File: src/rtl/alu_pkg.sv
// Shared definitions for the pipelined ALU: opcodes and status flag layout.
package alu_pkg;

  typedef enum logic [2:0] {
    OP_AND = 3'b000,
    OP_OR  = 3'b001,
    OP_XOR = 3'b010,
    OP_NOT = 3'b011,
    OP_ADD = 3'b100,
    OP_SUB = 3'b101,
    OP_SHL = 3'b110,
    OP_SHR = 3'b111
  } op_e;

  localparam int FLAG_W = 4;

  // Flag vector is {negative, zero, carry, overflow}
  localparam int FLG_N = 3;
  localparam int FLG_Z = 2;
  localparam int FLG_C = 1;
  localparam int FLG_V = 0;

endpackage

File: src/rtl/alu_core.sv
// Purely combinational N-bit ALU: maps (op, x, y) to result and status flags.
module alu_core
  import alu_pkg::*;
#(
  parameter int N = 4
) (
  input  op_e               op,
  input  logic [N-1:0]      x,
  input  logic [N-1:0]      y,
  output logic [N-1:0]      z,
  output logic [FLAG_W-1:0] flags
);

  logic [N:0] sum;
  logic [N:0] diff;
  logic       carry;
  logic       ovf;

  // SUB carry is the inverted borrow, so it reads 1 when x >= y unsigned
  always_comb begin
    sum   = {1'b0, x} + {1'b0, y};
    diff  = {1'b0, x} - {1'b0, y};
    z     = '0;
    carry = 1'b0;
    ovf   = 1'b0;
    case (op)
      OP_AND: z = x & y;
      OP_OR:  z = x | y;
      OP_XOR: z = x ^ y;
      OP_NOT: z = ~x;
      OP_ADD: begin
        z     = sum[N-1:0];
        carry = sum[N];
        ovf   = (x[N-1] == y[N-1]) && (sum[N-1] != x[N-1]);
      end
      OP_SUB: begin
        z     = diff[N-1:0];
        carry = ~diff[N];
        ovf   = (x[N-1] != y[N-1]) && (diff[N-1] != x[N-1]);
      end
      OP_SHL: begin
        z     = {x[N-2:0], 1'b0};
        carry = x[N-1];
      end
      OP_SHR: begin
        z     = {1'b0, x[N-1:1]};
        carry = x[0];
      end
      default: z = '0;
    endcase
    flags        = '0;
    flags[FLG_N] = z[N-1];
    flags[FLG_Z] = (z == '0);
    flags[FLG_C] = carry;
    flags[FLG_V] = ovf;
  end

endmodule

File: src/rtl/alu_pipe.sv
// Two-stage pipelined ALU with accumulator and valid/ready handshakes on both sides.
module alu_pipe
  import alu_pkg::*;
#(
  parameter int N = 4
) (
  input  logic              clk,
  input  logic              rst_n,
  input  logic              in_valid,
  output logic              in_ready,
  input  logic [2:0]        in_op,
  input  logic [N-1:0]      in_x,
  input  logic [N-1:0]      in_y,
  input  logic              in_acc_src,
  input  logic              in_acc_we,
  input  logic              acc_clr,
  output logic              out_valid,
  input  logic              out_ready,
  output logic [N-1:0]      out_z,
  output logic [FLAG_W-1:0] out_flags,
  output logic [N-1:0]      acc
);

  logic              s1_valid;
  op_e               s1_op;
  logic [N-1:0]      s1_x;
  logic [N-1:0]      s1_y;
  logic              s1_acc_src;
  logic              s1_acc_we;
  logic              s2_adv;
  logic              s1_adv;
  logic [N-1:0]      core_x;
  logic [N-1:0]      core_z;
  logic [FLAG_W-1:0] core_flags;

  assign s2_adv   = !out_valid || out_ready;
  assign s1_adv   = !s1_valid || s2_adv;
  assign in_ready = s1_adv;

  // X is resolved at the S1->S2 edge so a preceding accumulate is already visible
  assign core_x = s1_acc_src ? acc : s1_x;

  alu_core #(.N(N)) u_core (
    .op    (s1_op),
    .x     (core_x),
    .y     (s1_y),
    .z     (core_z),
    .flags (core_flags)
  );

  always_ff @(posedge clk or negedge rst_n) begin
    if (!rst_n) begin
      s1_valid   <= 1'b0;
      s1_op      <= OP_AND;
      s1_x       <= '0;
      s1_y       <= '0;
      s1_acc_src <= 1'b0;
      s1_acc_we  <= 1'b0;
    end else if (s1_adv) begin
      s1_valid <= in_valid;
      if (in_valid) begin
        s1_op      <= op_e'(in_op);
        s1_x       <= in_x;
        s1_y       <= in_y;
        s1_acc_src <= in_acc_src;
        s1_acc_we  <= in_acc_we;
      end
    end
  end

  always_ff @(posedge clk or negedge rst_n) begin
    if (!rst_n) begin
      out_valid <= 1'b0;
      out_z     <= '0;
      out_flags <= '0;
    end else if (s2_adv) begin
      out_valid <= s1_valid;
      if (s1_valid) begin
        out_z     <= core_z;
        out_flags <= core_flags;
      end
    end
  end

  // Clear takes priority over a simultaneous write
  always_ff @(posedge clk or negedge rst_n) begin
    if (!rst_n) begin
      acc <= '0;
    end else if (acc_clr) begin
      acc <= '0;
    end else if (s1_valid && s2_adv && s1_acc_we) begin
      acc <= core_z;
    end
  end

endmodule
File: config.mk
export PLATFORM = ihp-sg13g2
export DESIGN_NAME = alu_pipe
export DESIGN_NICKNAME = d
export VERILOG_FILES = /design/src/rtl/alu_pkg.sv /design/src/rtl/alu_core.sv /design/src/rtl/alu_pipe.sv
export SDC_FILE = /design/constraint.sdc
export NUM_CORES = 1
export LEC_CHECK = 0
export ABC_AREA = 1
export BUFFER_PORTS_ARGS = -buffer_cell sg13g2_buf_2
export CAP_MARGIN = 20
export CORE_ASPECT_RATIO = 1.25
export CORE_MARGIN = 22
export CORE_UTILIZATION = 52
export DETAILED_ROUTE_END_ITERATION = 8
export GPL_ROUTABILITY_DRIVEN = 0
export HOLD_SLACK_MARGIN = 0.1
export PLACE_DENSITY = 0.77
export SYNTH_ARGS = -nofsm -noshare
export SYNTH_HDL_FRONTEND = slang
export SYNTH_HIERARCHICAL = 1
export SYNTH_SLANG_ARGS = --single-unit
File: constraint.sdc
create_clock -name clk -period 1.5 [get_ports clk]
set_clock_uncertainty 0.2 [all_clocks]
set_input_delay 0.225 -clock clk [delete_from_list [all_inputs] [get_ports clk]]
set_output_delay 0.225 -clock clk [all_outputs]
set_load 0.005 [all_outputs]
==> results of run 1 <==
[worst register-to-register path, stage by stage (launching register included)]
cell and delay [ns]:
dfrbpq_2 0.24, mux2_2 0.24, inv_2 0.06, nand2_2 0.06
nand2_2 0.08, nand2b_2 0.08, buf_1 0.09, nand2_2 0.04
nor2_2 0.04, nor2_2 0.08, nand3_1 0.14, nor2_2 0.09
nor2b_2 0.11, inv_1 0.04, o21ai_1 0.08
[what timing repair did]
item,4_1_cts,5_1_grt
hold buffers,20,0
setup buffers,6,9
endpoints found under the hold margin,23,0
endpoints found under the setup margin,8,12
resized for setup,11,21
pin swaps,9,12
[state kept, by name, summed over array words and instances, names as in the netlist]
signal      flops
acc             4
out_flags       4
out_valid       1
out_z           4
s1_acc_src      1
s1_acc_we       1
s1_op           3
s1_valid        1
s1_x            4
s1_y            4
[cell families (layout without fill, tap and decap cells)]
group	after synthesis	after routing
buf+inv	46	159
compound gates	30	30
xor+xnor	2	2
simple gates	143	143
flops	27	27
mux	4	4
[placed cells by master, fill, tap and decap left out, types with 2 or more instances in the layout]
cell and instances:
nor2b_1 4, mux2_2 3, a21oi_1 4, inv_2 6, nor2_2 14, nand2_1 50, dfrbpq_1 26, o21ai_1 24
buf_4 5, inv_1 33, buf_2 35, nor2_1 19, nand2_2 27, nand2b_1 4, nand3b_1 2, buf_1 58
inv_4 2, dlygate4sd3_1 20, nand3_1 19
[final timing paths]
check,from,end,slack (ns)
worst min-delay path,out_flags[0]$_DFFE_PN0P_,out_flags[0]$_DFFE_PN0P_,0.1
min in group asynchronous,rst_n,out_valid$_DFFE_PN0P_,0.42
worst max register to register,s1_acc_src$_DFFE_PN0P_,out_flags[2]$_DFFE_PN0P_,-0.30
worst min register to register,out_flags[0]$_DFFE_PN0P_,out_flags[0]$_DFFE_PN0P_,0.1
max in group asynchronous,rst_n,s1_x[0]$_DFFE_PN0P_,0.35
worst max-delay path,s1_acc_src$_DFFE_PN0P_,out_flags[2]$_DFFE_PN0P_,-0.30
[area by class of cell]
class	count	area, um^2
inverter	40	240
clock buffer	7	87.1
clock inverter	1	5.44
fill	237	1430
timing repair buffer	111	1050
sequential	27	1320
multi-input combinational	179	1650
[where the power goes]
| group | total [mW] | switching [mW] | internal [mW] |
|---|---|---|---|
| Sequential | 1.29 | 0.0891 | 1.20 |
| Combinational | 1.04 | 0.578 | 0.462 |
| Clock | 0.308 | 0.167 | 0.141 |
[layer usage]
layer   track usage, %  vias up
Metal3            8.65      184
Metal2            19.9     1026
Metal5               0        -
Metal4           0.694        2
Metal1               -     1030
[cells in the mapped netlist (3+ instances only)]
| cell type | number |
|---|---|
| mux2_1 | 4 |
| o21ai_1 | 24 |
| a21oi_1 | 5 |
| nor2_1 | 29 |
| nand2_2 | 16 |
| buf_1 | 3 |
| nor2_2 | 4 |
| nand3_1 | 19 |
| nor2b_1 | 4 |
| inv_1 | 37 |
| dfrbpq_1 | 27 |
| nand2_1 | 61 |
| nand2b_1 | 4 |
[metrics by stage]
stage | setup WS (ns) | TNS [ns] | cell area, um^2 | hold slack (ns)
after floorplan | 0.0193 | 0 | 3200 | 0.0673
after global placement | -0.0764 | -0.274 | 3740 | 0.0776
after detailed placement | -0.126 | -0.442 | 3740 | 0.0805
after CTS | -0.0634 | -0.217 | 4230 | 0.100
after global routing | -0.369 | -2.48 | 4360 | 0.110
final | -0.302 | -1.61 | 4360 | 0.0968
==> reports/metrics.yaml, run 1 <==
status: "complete, but fails checks"
failed_checks: "setup timing"
fin_util_pct: 75.3
max_freq_ghz: 0.555
synth_compound_area_share_pct: 8.58
placedCellCount: 323
cts.reportedPaths.clkPinSlew_ns: 0.06
drc: 0
io_pins: 32
overflow: 0
rsz0062_at_grt: "yes"
leakage_nw: 126
yosysTopAreaCell: "dfrbpq_1"
taps: 0
area.growth.synth_to_final_pct: 36.6
cts_tree: "done"
maxSlewViolCount: 0
fp-row-count: 22
synth.area.mux_share_pct: 2.27
avgViaCountPerCell: 6.14
diodes: 0
grt_usage_pct: 6.98
synth-seq-cells: 27
synth_comb_area_leader: "simple AND/OR/NAND/NOR gates"
syn_area_mm2: 0.00319
grt_pass1_vias: 1852
synth.avg_cell_area_um2: 12.7
cp_top_family: "simple AND/OR/NAND/NOR gates"
synthSimpleGateAreaFrac_pct: 37.2
fin_crit_sh_pct: 120
timing.final.crit_period_ns: 1.80
critical_path_depth: 14
ff2ff_path_depth: 14
worstPathArrival_ns: 1.67
dieHeight_um: 132
top_layer: "Metal5"
cts_made_buffers: 5
grt_pass1_wl_um: 11500
fin_ws_ns: -0.302
crit_type: "reg2reg"
io_buffers: 31
core_region_area_mm2: 0.00579
slowest_stage: "dfrbpq_2"
clk_latency_ns: 0.20
dr.pass1.iters: 4
hp-class: "reg2reg"
post_drt_wl_per_cell_um: 25.3
cp_num_buf_inv: 3
path_max_fanout: 5
wl_um: 9230
root_buffer: "buf_4"
drv_fanout: 0
cp_cell_sequence: "mux2_2, inv_2, nand2_2, nand2_2, nand2b_2, buf_1, nand2_2, nor2_2, nor2_2, nand3_1, nor2_2, nor2b_2, inv_1, o21ai_1"
start_kind: "flop"
endpoint_kind: "flop"
slew_headroom_pct: 89.5
whs_path_depth: 2
postRouteAntennaNets: 0
netlist_instances: 252
metal4_length_um: 1260
synth_xor_area_share_pct: 0.910
ys_top_cells_by_area: "dfrbpq_1 (41%), nand2_1 (14%), o21ai_1 (6.8%)"
cp.required_ns: 1.36
clock_sinks: 27
power_density_mw_per_mm2: 604
yosysTopAreaCellShare_pct: 41.4
wl_metal2_um: 4770
worst_pin_slew_ns: 0.262
final_nets: 382
yosys_warnings: 4
antenna_found_initial: 0
vias: 2242
synth_fp_nets: 270
hpwl_um: 5030
irDropWorstVdd_uv: 9300
ys.flop_type: "dfrbpq_1"
slowest_delay_ns: 0.24
grt_max_degree: 9
cap_violations: 0
report.final.setup_viol: 11
synth_cell_types: 25
hold_viol: 0
synth_seq_area_share_pct: 41.4
h-tree-depth: 2
route.metal3.wl_um: 3190
drt_iter0_drc: 252
clockBufferDepth: 2
p_total_mw: 2.63
start_util_pct: 55.1
die_area_mm2: 0.0150
drive_above_1_share_pct: 26.3
post_layout_nonfiller_instances: 365
die_x_um: 114
Power figures use the tool's default switching activity.
==> run 2: changes to the inputs <==
--- a/config.mk
+++ b/config.mk
@@ -5,7 +5,7 @@
 export SDC_FILE = /design/constraint.sdc
 export NUM_CORES = 1
 export LEC_CHECK = 0
-export ABC_AREA = 1
+export ABC_AREA = 0
 export BUFFER_PORTS_ARGS = -buffer_cell sg13g2_buf_2
 export CAP_MARGIN = 20
 export CORE_ASPECT_RATIO = 1.25
==> run 2 against run 1 <==
Compared with the run above: the flow still finishes with violations (setup timing); area after synthesis down 0.23%; sequential power shrank 4%; sequential share of layout area is 0.50 points higher; non-clock buffer count increased by 3; clock-buffer cell count stayed put; global-route usage hardly changed; die area decreased by 0.15%; synthesized cell count is 27% lower; fmax decreased by 2.5%; register-to-register slack got worse by 0.05 ns; cell count shrank 20%; critical path type unchanged.
==> reports/metrics.yaml, run 2 <==
status: "complete, but fails checks"
failed_checks: "setup timing"
dr.pass1.iters: 4  # unchanged
synth_seq_area_share_pct: 41.5  # +0.094 points
grt_pass1_wl_um: 11200  # -2.6%
synth_most_common_cell: "mux2_1"
synth.avg_cell_area_um2: 17.4  # +37%
final_nets: 309  # -19%
io_pins: 32  # unchanged
critical_path_depth: 11  # -3
cts_tree: "done"
clk_latency_ns: 0.21  # about the same
cp_num_buf_inv: 3  # unchanged
io_buffers: 31  # unchanged
synth_fp_nets: 201  # -26%
p_seq_share_pct: 49.7  # +0.9 points
drt_iter0_drc: 198  # -21%
yosysTopAreaCell: "dfrbpq_1"
slowest_stage: "dfrbpq_2"
timing.final.crit_period_ns: 1.85  # +0.0466 ns
endpoint_kind: "flop"
whs_ns: 0.120  # +0.0232 ns
placed_cell_area_mm2: 0.00374  # +0.19%
hold_viol: 0  # unchanged
root_buffer: "buf_4"
fillerInstances: 225  # -5.1%
rsz0062_at_grt: "yes"
comb_power_share_pct: 38.1  # -1.4 points
cts.reportedPaths.clkPinSlew_ns: 0.06  # about the same
slowest_delay_ns: 0.21  # -0.03 ns
overflow: 0  # unchanged
fin_crit_sh_pct: 123  # +3.1 points
p_clk_share_pct: 12.2  # +0.5 points
worstPathArrival_ns: 1.74  # +0.07 ns
start_kind: "flop"
max_freq_ghz: 0.541  # -2.5%
ff2ff_path_depth: 11  # -3
clock_sinks: 27  # unchanged
start_util_pct: 55.0  # -0.13 points
avgViaCountPerCell: 6.60  # +7.4%
core_region_area_mm2: 0.00579  # unchanged
ys_top_cells_by_area: "dfrbpq_1 (42%), mux2_1 (18%), o21ai_1 (3.7%)"
ys.flop_type: "dfrbpq_1"
whs_path_depth: 1  # -1
area.growth.synth_to_final_pct: 34.8
final.setup.tns_ns: -2.66  # -1.05 ns
yosys_warnings: 4  # unchanged
power.net_switching_mw: 0.682  # -18%
slew_headroom_pct: 89.7  # +0.18 points
drv_fanout: 0  # unchanged
yosysTopAreaCellShare_pct: 41.5  # +0.094 points
synth_common_cells: "mux2_1 (31), dfrbpq_1 (27), o21ai_1 (13), a21oi_1 (11), nor2b_1 (11)"
metal4_length_um: 1140  # -9.8%
hpwl_um: 5230  # +4.0%
grt_max_degree: 9  # unchanged
crit_type: "reg2reg"
final_cell_mix: "buf_1 (53), buf_2 (42), mux2_1 (28)"
switching_share_pct: 27.3  # -4.4 points
drc: 0  # unchanged
diodes: 0  # unchanged
wl_um: 8470  # -8.2%
cap_violations: 0  # unchanged
drive_above_1_share_pct: 27.4  # +1.1 points
syn_area_mm2: 0.00318  # -0.23%
hp-class: "reg2reg"
netlist_instances: 183  # -27%
route.metal3.wl_um: 2920  # -8.5%
worst_pin_slew_ns: 0.258  # -0.00445 ns
cts_made_buffers: 5  # unchanged
fp-row-count: 22  # unchanged
dieHeight_um: 131  # about the same
postRouteAntennaNets: 0  # unchanged
synth_cell_types: 33  # +32%
h-tree-depth: 2  # unchanged
final_common_cell: "buf_1"
cp_cell_sequence: "mux2_2, buf_1, a22oi_1, nor3_2, nor3_2, buf_1, o21ai_1, nand4_1, buf_2, nor4_2, mux2_1"
leakage_nw: 134  # +6.6%
path_max_fanout: 4  # -1
fin_area_mm2: 0.00429  # -1.5%
grt_usage_pct: 7.00  # +0.021 points
grt_pass1_vias: 1688  # -8.9%
die_area_mm2: 0.0150  # -0.15%
report.final.setup_viol: 11  # unchanged
cp.required_ns: 1.39  # +0.03 ns
fin_ws_ns: -0.349  # -0.0466 ns
vias: 1926  # -14%
post_drt_wl_per_cell_um: 29.0  # +15%
seqCellArea_mm2: 0.00133  # +0.14%
taps: 0  # unchanged
die_x_um: 114  # about the same
antenna_found_initial: 0  # unchanged
cp_top_family: "simple AND/OR/NAND/NOR gates"
irDropWorstVdd_uv: 7170  # -23%
clockBufferDepth: 2  # unchanged
maxSlewViolCount: 0  # unchanged
power_density_mw_per_mm2: 582  # -3.7%
wl_metal2_um: 4370  # -8.3%
multiInputGateArea_mm2: 0.00172  # +4.0%
synth-seq-cells: 27  # unchanged
internal_power_mw: 1.82  # +0.98%
run 2: cell families after synthesis:
logic type	after synthesis	synth area share [%]
and+or+nand+nor	66	20.1
muxes	34	19.5
AOI/OAI and AO/OA	31	9.80
DFF	27	41.5
buffers and inverters	19	6.27
xor gates and xnor gates	6	2.74
run 2: area by class of cell:
cell class              instances  area share (%)
clock buffers                   7            2.03
clock inverters                 1           0.127
inverters                       6           0.803
multi-input cells             137            40.0
flip-flops and latches         27            30.9
repair buffers                114            26.2
run 2: path summary, 6_finish.rpt:
check	start	end	slack (ns)
max	s1_acc_src$_DFFE_PN0P_	out_flags[2]$_DFFE_PN0P_	-0.35
max in group asynchronous	rst_n	out_flags[3]$_DFFE_PN0P_	0.33
min in group asynchronous	rst_n	out_valid$_DFFE_PN0P_	0.44
min reg2reg	out_flags[1]$_DFFE_PN0P_	out_flags[1]$_DFFE_PN0P_	0.12
max reg2reg	s1_acc_src$_DFFE_PN0P_	out_flags[2]$_DFFE_PN0P_	-0.35
min	out_flags[1]$_DFFE_PN0P_	out_flags[1]$_DFFE_PN0P_	0.12
run 2: through the flow:
stage	setup slack (ns)	util (%)	std cells	power [mW]
2_1_floorplan	-0.143	-	183	1.74
3_3_place_gp	-0.146	64.7	258	1.99
3_5_place_dp	-0.194	64.7	258	2.03
4_1_cts	-0.199	72.0	287	2.37
5_1_grt	-0.448	74.2	292	2.61
6_report	-0.349	74.2	292	2.50
run 2: power groups by stage:
stage | clock, mW | sequential (mW) | combinational, mW
after floorplan | 0 | 1.23 | 0.506
after global placement | 0 | 1.24 | 0.749
after detailed placement | 0 | 1.25 | 0.783
after CTS | 0.305 | 1.23 | 0.836
after global routing | 0.338 | 1.25 | 1.02
final | 0.304 | 1.24 | 0.952
run 2: layer usage:
layer   global-route usage [%]  share of wire [%]  up-vias
Metal5                       0               0.47        -
Metal4                   0.316                 13        6
Metal3                    8.65                 34      153
Metal2                    20.4                 52      896
Metal1                       -                  -      871
run 2: timing repair:
action,CTS,global route
setup endpoints to repair,10,13
pin swaps,7,14
gates resized for setup,7,18
setup buffers,5,7
hold endpoints to repair,19,0
hold buffers,17,0
run 2: worst register-to-register path, stage delays in order (launching register included):
cell      delay (ns)
dfrbpq_2        0.21
mux2_2          0.17
buf_1           0.10
a22oi_1         0.11
nor3_2          0.14
nor3_2          0.07
buf_1           0.07
o21ai_1         0.12
nand4_1         0.13
buf_2           0.13
nor4_2          0.15
mux2_1          0.14
==> run 3: changes to the inputs <==
--- a/config.mk
+++ b/config.mk
@@ -14,7 +14,7 @@
 export DETAILED_ROUTE_END_ITERATION = 8
 export GPL_ROUTABILITY_DRIVEN = 0
 export HOLD_SLACK_MARGIN = 0.1
-export PLACE_DENSITY = 0.77
+export PLACE_DENSITY_LB_ADDON = 0.08
 export SYNTH_ARGS = -nofsm -noshare
 export SYNTH_HDL_FRONTEND = slang
 export SYNTH_HIERARCHICAL = 1
==> run 3 against run 2 <==
Compared with the run above: via count down 14%; core utilization is 2.0 points lower; global-route usage down 0.76 points; critical path depth fell by 3; worst hold slack lost 0.0019 ns; design area shrank 2.7%; combinational power shrank 13%; the flow still finishes with violations (setup timing); register-to-register slack better by 0.14 ns; clock-buffer cell count stayed put; sequential share of layout area grew 0.85 points; non-clock buffer count is 6 lower; flip-flop and latch count unchanged.
==> reports/metrics.yaml, run 3 (synthesized netlist as in run 2, its figures left out) <==
p_seq_share_pct: 52.3  # +2.6 points
die_area_mm2: 0.0150  # unchanged
io_pins: 32  # unchanged
irDropWorstVdd_uv: 7760  # +8.2%
power_density_mw_per_mm2: 563  # -3.3%
die_x_um: 114  # unchanged
fp-row-count: 22  # unchanged
start_kind: "flop"
grt_pass1_vias: 1680  # -0.47%
cts_made_buffers: 5  # unchanged
dr.pass1.iters: 4  # unchanged
diodes: 0  # unchanged
vias: 1656  # -14%
post_drt_wl_per_cell_um: 22.3  # -23%
hp-class: "reg2reg"
grt_usage_pct: 6.24  # -0.76 points
seqCellArea_mm2: 0.00133  # unchanged
whs_ns: 0.118  # -0.00192 ns
leakage_nw: 134  # -0.21%
hpwl_um: 5010  # -4.3%
fin_crit_sh_pct: 114  # -9.5 points
path_max_fanout: 5  # +1
max_freq_ghz: 0.586  # +8.3%
report.final.setup_viol: 10  # -1
internal_power_mw: 1.77  # -2.5%
p_total_mw: 2.35  # -5.9%
metal4_length_um: 270  # -76%
final_cell_mix: "buf_1 (51), buf_2 (41), mux2_1 (28)"
clockBufferDepth: 2  # unchanged
p_clk_share_pct: 12.5  # +0.3 points
final_common_cell: "buf_1"
worst_pin_slew_ns: 0.217  # -0.0404 ns
taps: 0  # unchanged
ff2ff_path_depth: 8  # -3
drt_iter0_drc: 81  # -59%
fin_area_mm2: 0.00418  # -2.7%
placed_cell_area_mm2: 0.00369  # -1.4%
h-tree-depth: 2  # unchanged
status: "complete, but fails checks"
switching_share_pct: 24.7  # -2.6 points
core_region_area_mm2: 0.00579  # unchanged
overflow: 0  # unchanged
grt_pass1_wl_um: 10400  # -7.4%
wl_um: 6390  # -25%
cap_violations: 0  # unchanged
start_util_pct: 55.0  # unchanged
power.net_switching_mw: 0.581  # -15%
clock_sinks: 27  # unchanged
cts.reportedPaths.clkPinSlew_ns: 0.05  # about the same
drv_fanout: 0  # unchanged
clk_latency_ns: 0.19  # -0.02 ns
failed_checks: "setup timing"
final_nets: 303  # -1.9%
cts_tree: "done"
post_layout_nonfiller_instances: 286  # -2.1%
dieHeight_um: 131  # unchanged
drc: 0  # unchanged
drive_above_1_share_pct: 24.8  # -2.6 points
route.metal3.wl_um: 2730  # -6.7%
postRouteAntennaNets: 0  # unchanged
wl_metal2_um: 3390  # -22%
root_buffer: "buf_4"
area.growth.synth_to_final_pct: 31.2
maxSlewViolCount: 0  # unchanged
placedCellCount: 253  # -1.9%
comb_power_share_pct: 35.2  # -2.9 points
endpoint_kind: "flop"
fin_ws_ns: -0.207  # +0.142 ns
whs_path_depth: 1  # unchanged
fillerInstances: 251  # +12%
timing.final.crit_period_ns: 1.71  # -0.142 ns
grt_max_degree: 9  # unchanged
multiInputGateArea_mm2: 0.00170  # -1.1%
worstPathArrival_ns: 1.58  # -0.16 ns
final.setup.tns_ns: -1.54  # +1.12 ns
avgViaCountPerCell: 5.79  # -12%
antenna_found_initial: 0  # unchanged
io_buffers: 31  # unchanged
rsz0062_at_grt: "yes"
slew_headroom_pct: 91.3  # +1.6 points
hold_viol: 0  # unchanged
crit_type: "reg2reg"
cp.required_ns: 1.38  # about the same
run 3: cell count changes in the layout (fill, tap and decap cells not counted), sizes merged:
cell,change
buf,-6
run 3: area by class of cell:
type	instances	area share, %
multi-input combinational	137	40.6
sequential	27	31.7
timing repair buffer	108	24.6
clock inverter	1	0.130
clock buffer	7	2.08
inverter	6	0.782
run 3: worst paths after layout:
path	startpoint	end	slack, ns
min reg2reg	out_flags[0]$_DFFE_PN0P_	out_flags[0]$_DFFE_PN0P_	0.12
min	out_flags[0]$_DFFE_PN0P_	out_flags[0]$_DFFE_PN0P_	0.12
max	s1_acc_src$_DFFE_PN0P_	acc[2]$_DFFE_PN0P_	-0.21
min in group asynchronous	rst_n	s1_valid$_DFFE_PN0P_	0.43
max in group asynchronous	rst_n	s1_y[3]$_DFFE_PN0P_	0.38
max reg2reg	s1_acc_src$_DFFE_PN0P_	acc[2]$_DFFE_PN0P_	-0.21
run 3: critical path, stage by stage (launching register included):
cell	delay (ns)
dfrbpq_2	0.21
mux2_2	0.23
buf_8	0.10
mux2_1	0.12
a221oi_1	0.16
xnor2_1	0.10
o21ai_1	0.20
nor2b_2	0.17
mux2_1	0.10
run 3: stage by stage:
stage	utilization, %	setup WS, ns
global placement	63.8	-0.142
CTS	70.8	-0.160
global route	72.2	-0.276
finish	72.2	-0.207
floorplan	-	-0.143
detailed placement	63.8	-0.195
run 3: power groups by stage:
stage | combinational, mW | clock [mW] | sequential (mW)
finish | 0.828 | 0.294 | 1.23
global route | 0.901 | 0.328 | 1.24
CTS | 0.796 | 0.301 | 1.23
detailed placement | 0.751 | 0 | 1.25
global placement | 0.732 | 0 | 1.24
floorplan | 0.506 | 0 | 1.23
run 3: metal layers:
layer / part of all wire [%] / up-vias / global-route usage, %
Metal1: - / 866 / -
Metal2: 53 / 734 / 16.2
Metal5: 0 / - / 0
Metal4: 4.2 / 0 / 0
Metal3: 43 / 56 / 9.50
run 3: what timing repair did:
item                                   in CTS  in global routing
endpoints found under the hold margin      19                  0
pin swaps                                   7                  5
resized for setup                           6                  9
gates cloned                                0                  0
setup endpoints to repair                  10                 17
setup buffers                               2                  6
hold buffers                               17                  0
